**src/rtl/multicycle_ctrl.sv**
```systemverilog
// multicycle_ctrl: FETCH/DECODE/EXEC/MEM/WB sequencer for the 32-bit
// multi-cycle datapath, with a req/ready handshake towards memory.
module multicycle_ctrl #(
    parameter int OPC_W   = 6,
    parameter int ALUOP_W = 3
) (
    input  logic               clk,
    input  logic               rst_n,
    input  logic [31:0]        instr,
    input  logic               zero,
    input  logic               mem_ready,
    output logic               pc_we,
    output logic [1:0]         pc_sel,
    output logic               ir_we,
    output logic               mem_req,
    output logic               mem_we,
    output logic               addr_sel,
    output logic               reg_we,
    output logic [1:0]         wb_sel,
    output logic               alu_src_b,
    output logic [ALUOP_W-1:0] alu_op,
    output logic [1:0]         ext_mode,
    output logic               halted,
    output logic               illegal,
    output logic [2:0]         state_dbg
);
    typedef enum logic [2:0] {
        S_FETCH  = 3'd0,
        S_DECODE = 3'd1,
        S_EXEC   = 3'd2,
        S_MEM    = 3'd3,
        S_WB     = 3'd4,
        S_HALT   = 3'd5,
        S_ILL    = 3'd6
    } state_t;

    typedef enum logic [3:0] {
        C_R, C_I, C_LW, C_SW, C_BEQ, C_BNE, C_J, C_JAL, C_HALT, C_ILL
    } cls_t;

    localparam logic [OPC_W-1:0] OP_LW   = OPC_W'('h10);
    localparam logic [OPC_W-1:0] OP_SW   = OPC_W'('h11);
    localparam logic [OPC_W-1:0] OP_BEQ  = OPC_W'('h12);
    localparam logic [OPC_W-1:0] OP_BNE  = OPC_W'('h13);
    localparam logic [OPC_W-1:0] OP_J    = OPC_W'('h14);
    localparam logic [OPC_W-1:0] OP_JAL  = OPC_W'('h15);
    localparam logic [OPC_W-1:0] OP_HALT = OPC_W'('h3F);

    state_t             state, state_nx;
    cls_t               cls_d, cls_q;
    logic [OPC_W-1:0]   opc, opc_q;
    logic [1:0]         ext_d, ext_q;
    logic [ALUOP_W-1:0] alu_fn;
    logic               active;
    logic               unused;

    assign opc    = instr[31 -: OPC_W];
    assign alu_fn = opc_q[ALUOP_W-1:0];
    assign unused = &{1'b0, instr[31-OPC_W:0], opc_q[OPC_W-1:ALUOP_W]};

    always_comb begin
        cls_d = C_ILL;
        unique case (1'b1)
            opc[OPC_W-1:3] == '0:                cls_d = C_R;
            opc[OPC_W-1:3] == (OPC_W-3)'(1):     cls_d = C_I;
            opc == OP_LW:                        cls_d = C_LW;
            opc == OP_SW:                        cls_d = C_SW;
            opc == OP_BEQ:                       cls_d = C_BEQ;
            opc == OP_BNE:                       cls_d = C_BNE;
            opc == OP_J:                         cls_d = C_J;
            opc == OP_JAL:                       cls_d = C_JAL;
            opc == OP_HALT:                      cls_d = C_HALT;
            default:                             cls_d = C_ILL;
        endcase
    end

    // Logical immediates (0A/0B) are zero-extended, the rest sign-extended.
    always_comb begin
        ext_d = 2'd0;
        case (cls_d)
            C_I:                      ext_d = (opc[2:1] == 2'b01) ? 2'd0 : 2'd1;
            C_LW, C_SW, C_BEQ, C_BNE: ext_d = 2'd1;
            C_J, C_JAL:               ext_d = 2'd2;
            default:                  ext_d = 2'd0;
        endcase
    end

    // active stays low for the reset cycle so every output is 0 right after it.
    always_ff @(posedge clk) begin
        if (!rst_n) begin
            state  <= S_FETCH;
            active <= 1'b0;
            cls_q  <= C_ILL;
            opc_q  <= '0;
            ext_q  <= 2'd0;
        end else begin
            active <= 1'b1;
            state  <= state_nx;
            if (state == S_DECODE) begin
                cls_q <= cls_d;
                opc_q <= opc;
                ext_q <= ext_d;
            end
        end
    end

    always_comb begin
        state_nx  = state;
        pc_we     = 1'b0;
        pc_sel    = 2'd0;
        ir_we     = 1'b0;
        mem_req   = 1'b0;
        mem_we    = 1'b0;
        addr_sel  = 1'b0;
        reg_we    = 1'b0;
        wb_sel    = 2'd0;
        alu_src_b = 1'b0;
        alu_op    = '0;
        ext_mode  = 2'd0;
        if (active) begin
            unique case (state)
                S_FETCH: begin
                    mem_req = 1'b1;
                    if (mem_ready) begin
                        ir_we    = 1'b1;
                        pc_we    = 1'b1;
                        state_nx = S_DECODE;
                    end
                end
                S_DECODE: begin
                    unique case (cls_d)
                        C_HALT:  state_nx = S_HALT;
                        C_ILL:   state_nx = S_ILL;
                        default: state_nx = S_EXEC;
                    endcase
                end
                S_EXEC: begin
                    ext_mode = ext_q;
                    state_nx = S_FETCH;
                    unique case (cls_q)
                        C_R, C_I: begin
                            alu_op    = alu_fn;
                            alu_src_b = (cls_q == C_I);
                            state_nx  = S_WB;
                        end
                        C_LW, C_SW: begin
                            alu_src_b = 1'b1;
                            state_nx  = S_MEM;
                        end
                        C_BEQ, C_BNE: begin
                            alu_op = ALUOP_W'(1);
                            if ((cls_q == C_BEQ) == zero) begin
                                pc_we  = 1'b1;
                                pc_sel = 2'd1;
                            end
                        end
                        C_J, C_JAL: begin
                            pc_we  = 1'b1;
                            pc_sel = 2'd2;
                            if (cls_q == C_JAL) begin
                                reg_we = 1'b1;
                                wb_sel = 2'd2;
                            end
                        end
                        default: state_nx = S_FETCH;
                    endcase
                end
                S_MEM: begin
                    mem_req   = 1'b1;
                    addr_sel  = 1'b1;
                    mem_we    = (cls_q == C_SW);
                    alu_src_b = 1'b1;
                    ext_mode  = ext_q;
                    if (mem_ready) begin
                        state_nx = S_FETCH;
                        if (cls_q == C_LW) begin
                            reg_we = 1'b1;
                            wb_sel = 2'd1;
                        end
                    end
                end
                S_WB: begin
                    reg_we    = 1'b1;
                    alu_op    = alu_fn;
                    alu_src_b = (cls_q == C_I);
                    ext_mode  = ext_q;
                    state_nx  = S_FETCH;
                end
                S_HALT:  state_nx = S_HALT;
                S_ILL:   state_nx = S_ILL;
                default: state_nx = S_FETCH;
            endcase
        end
    end

    assign halted    = (state == S_HALT);
    assign illegal   = (state == S_ILL);
    assign state_dbg = state;

endmodule
```
**config.mk**
```make
export PLATFORM = ihp-sg13g2
export DESIGN_NAME = multicycle_ctrl
export DESIGN_NICKNAME = d
export VERILOG_FILES = /design/src/rtl/multicycle_ctrl.sv
export SDC_FILE = /design/constraint.sdc
export NUM_CORES = 1
export LEC_CHECK = 0
export ABC_AREA = 1
export BUFFER_PORTS_ARGS = -buffer_cell sg13g2_buf_4
export CAP_MARGIN = 10
export CORE_AREA = 18 18 81 84
export CTS_CLUSTER_DIAMETER = 150
export DETAILED_ROUTE_END_ITERATION = 6
export DIE_AREA = 0 0 99 102
export PLACE_DENSITY = 0.87
export RECOVER_POWER = 100
export REMOVE_ABC_BUFFERS = 1
export SYNTH_ARGS = -nofsm -noshare
export SYNTH_HDL_FRONTEND = slang
export SYNTH_SLANG_ARGS = --single-unit
```
**constraint.sdc**
```tcl
create_clock -name clk -period 1.4 [get_ports clk]
set_clock_uncertainty 0.15 [all_clocks]
set_input_delay 0.07 -clock clk [delete_from_list [all_inputs] [get_ports clk]]
set_output_delay 0.07 -clock clk [all_outputs]
set_load 0.02 [all_outputs]
```
==> summary.md <==
| Metric | Value |
|---|---|
| Hold path cells | 5 |
| Maximum vdd drop | ~4.7 mV |
| Initial antenna violation count | 0 |
| Cell area after layout | between 2000 and 2500 sq um |
| Synth Flop Type | dfrbpq_1 |
| WL/cell | 19.8 microns |
| Drc violations | 0 |
| Relative slew slack | 0.917 |
| DPL Wire Length | 3120 microns |
| Die height | between 100 and 150 microns |
| Metal2 Wirelength | between 1500 and 2000 microns |
| Die ar. | 10100 sq um |
| Clock Pin Slew Worst Setup and Hold Paths | 0.08 ns |
| Outcome | finished, final reports clean |
| H-tree levels | 1 |
| Synth unique cells | 21 |
| Metal4 wire len | 292 microns |
| Final hold violation count | 0 |
| Clock Latency Late Sink | between 0.15 and 0.2 ns |
| Vias per inst | ~5.5 |
| CP Cell Sequence | nand3_1 > buf_1 > nor4_2 > or3_1 > buf_4 |
| FF-to-FF path depth | 8 |
| R2R Path End | cls_q[0] |
| Post-route minimum period | 1.32 ns |
| Detailed Routing Iterations Pass 1 | 4 |
| Reg2Reg Launch Point | state_dbg[0] |
| Max-fanout violation count | 0 |
| R2r setup slk | roughly 0.15 ns |
| Crit end category | output pin |
| Global Route Usage Sum | 0.0556 |
| Synthesis-to-layout area growth | 41.3% |
| Max-cap violations | 0 |
| Mapped Area | 1690 sq um |
| CTS root buf | buf_2 |
| Max-slew violation count | 0 |
| Global-route wire length before repair | approximately 6400 microns |
| Top post-synthesis cells by count | nor2_1 (22), inv_1 (19), nand2_1 (19) |
| RD Place Congestion | about 0.50 |
| Total Wirelength | just under 4000 microns |
| Die W | 99 microns |
| Ports | 57 |
| CP max stage delay | around 0.25 ns |
| Final setup viols | 0 |
| CTS tree | built |
| Min-delay src | instr[30] |
| TritonCTS buffer count | 3 |
| Core Util, Final | 0.596 |
| Iteration-0 DRC Markers | 62 |
| Leading cell type by number of instances after synthesis | nor2_1 |
| Tap Count | 0 |
| Final nets | 237 |
| Worst Max-Slew Pin Slew | approximately 0.21 ns |
| Sequential fraction of the synthesis area | 0.376 |
| Seq cells post-synth | 13 |
| Hold slack | ~0.074 ns |
| Metal3 wire length | approximately 1700 microns |
| Yosys warns | 1 |
| Buffers on Ports | 30 |
| Largest cells by area after synthesis | dfrbpq_1 (38%), nor2_1 (9.4%), a21oi_1 (8.6%), nand2_1 (8.1%), o21ai_1 (6.4%) |
| Via Count | between 1000 and 1500 |
| Core Rows | 17 |
| Hold Path End | cls_q[3] |
| CP Data Required Time | 1.18 ns |
| Static leakage | around 110 nW |
| Clock sinks | 13 |
| Final worst path period share | 0.944 |
| Pwr dens | 423 nW/um^2 |
| Ant diodes | 0 |
| Synth top area share | 0.376 |
| Hold Crit Class | in2reg |
| Total gr overflow | 0 |
| Cell count after synthesis | between 100 and 150 |
| Maximum clock path buffer count | 2 |
| Setup CP Type | reg2out |
| Initial Util | 0.422 |
| Synth area leader | dfrbpq_1 |
| Critical path's slowest cell | dfrbpq_2 |
| ANT nets after route | 0 |
| Cell Area, Placed | ~2200 sq um |
| CP arrival | about 1.1 ns |
| Avg Cell Area, Syn | ~12 sq um |
| Tot Pwr | slightly above 1 mW |
| Vias in the first global route | around 1100 |
| Largest net degree at the start of global routing | 9 |
| Top Metal Used | Metal4 |
| Share of cells above drive strength 1 | 0.220 |
| Critical Path Fanout Max | 8 |
| Core area | roughly 4000 sq um |
| CP Launch Type | flip-flop |
| Fmax achieved | 756 MHz |
| Total negative slack | 0 ns |
==> cell type report <==
type,instances,area [sq um]
inverters,21,125
multi-input cells,102,922
clock buffers,3,27.2
fillers,239,1620
clock inverters,1,5.44
repair buffers,47,575
flip-flops and latches,13,642
tie cells,13,94.3
==> cell usage in the layout, fill, tap and decap left out, drive strengths merged <==
master | netlist | final
a21oi | 16 | 16
dlygate4sd3 | 0 | 4
o21ai | 12 | 12
a22oi | 1 | 1
nand2 | 21 | 21
nand3b | 1 | 1
nor3 | 7 | 7
tiehi | 1 | 13
inv | 21 | 22
dlygate4sd2 | 0 | 1
nor2 | 24 | 24
or3 | 2 | 2
dfrbpq | 13 | 13
nor4 | 3 | 3
buf | 1 | 45
xor2 | 1 | 1
nor2b | 7 | 7
nand3 | 7 | 7
==> power breakdown <==
part / internal [mW] / switching, mW
clock network: 0.0453 / 0.0744
logic: 0.129 / 0.170
registers: 0.557 / 0.0364
total: 0.731 / 0.281
==> worst max-delay path by stage <==
stage	startpoint	end	slack (ns)	cells after the start
6_report	state_dbg[0]	reg_we	0.08	5
3_3_place_gp	state_dbg[1]	pc_we	0.19	6
4_1_cts	state_dbg[1]	reg_we	0.02	7
2_1_floorplan	state_dbg[0]	ext_mode[0]	0.16	4
3_5_place_dp	state_dbg[1]	reg_we	0.16	6
5_1_grt	state_dbg[1]	reg_we	-0.02	7
==> worst max-delay path, delay by kind of cell, from the launching register on <==
family | cells | cell delay [ns]
buffers and inverters | 2 | 0.22
AND/OR/NAND/NOR | 3 | 0.46
flip-flops | 1 | 0.25
==> stage by stage <==
| stage | setup slack, ns | std cells |
|---|---|---|
| CTS | 0.0232 | 193 |
| global placement | 0.193 | 182 |
| detailed placement | 0.164 | 182 |
| global route | -0.0170 | 200 |
| finish | 0.0779 | 200 |
| floorplan | 0.163 | 149 |
==> kinds of logic (layout without fill, tap and decap cells) <==
kind of cell           after synthesis  count (layout)  synth area share
XOR/XNOR                             1               1           0.00857
other                                1              13           0.00429
flip-flops                          13              13             0.376
AO/OA/AOI/OAI                       29              29             0.156
AND/OR/NAND/NOR                     72              72             0.375
buffers and inverters               22              72            0.0793
==> layer usage <==
metal / GRT usage / up-vias
Metal5: 0 / -
Metal4: 0 / 0
Metal3: 0.0884 / 54
Metal2: 0.139 / 468
Metal1: - / 571
==> registers in the layout, summed over array words and instances, names as in the netlist <==
| signal | count |
|---|---|
| ext_q | 2 |
| active | 1 |
| opc_q | 3 |
| cls_q | 4 |
| state_dbg | 3 |
==> what timing repair did <==
item	CTS	global route
endpoints found under the setup margin	4	10
pin swaps	2	2
gates resized for setup	0	5
hold buffers	4	0
hold endpoints to repair	6	0
setup buffers	3	7
Power figures use the tool's default switching activity.
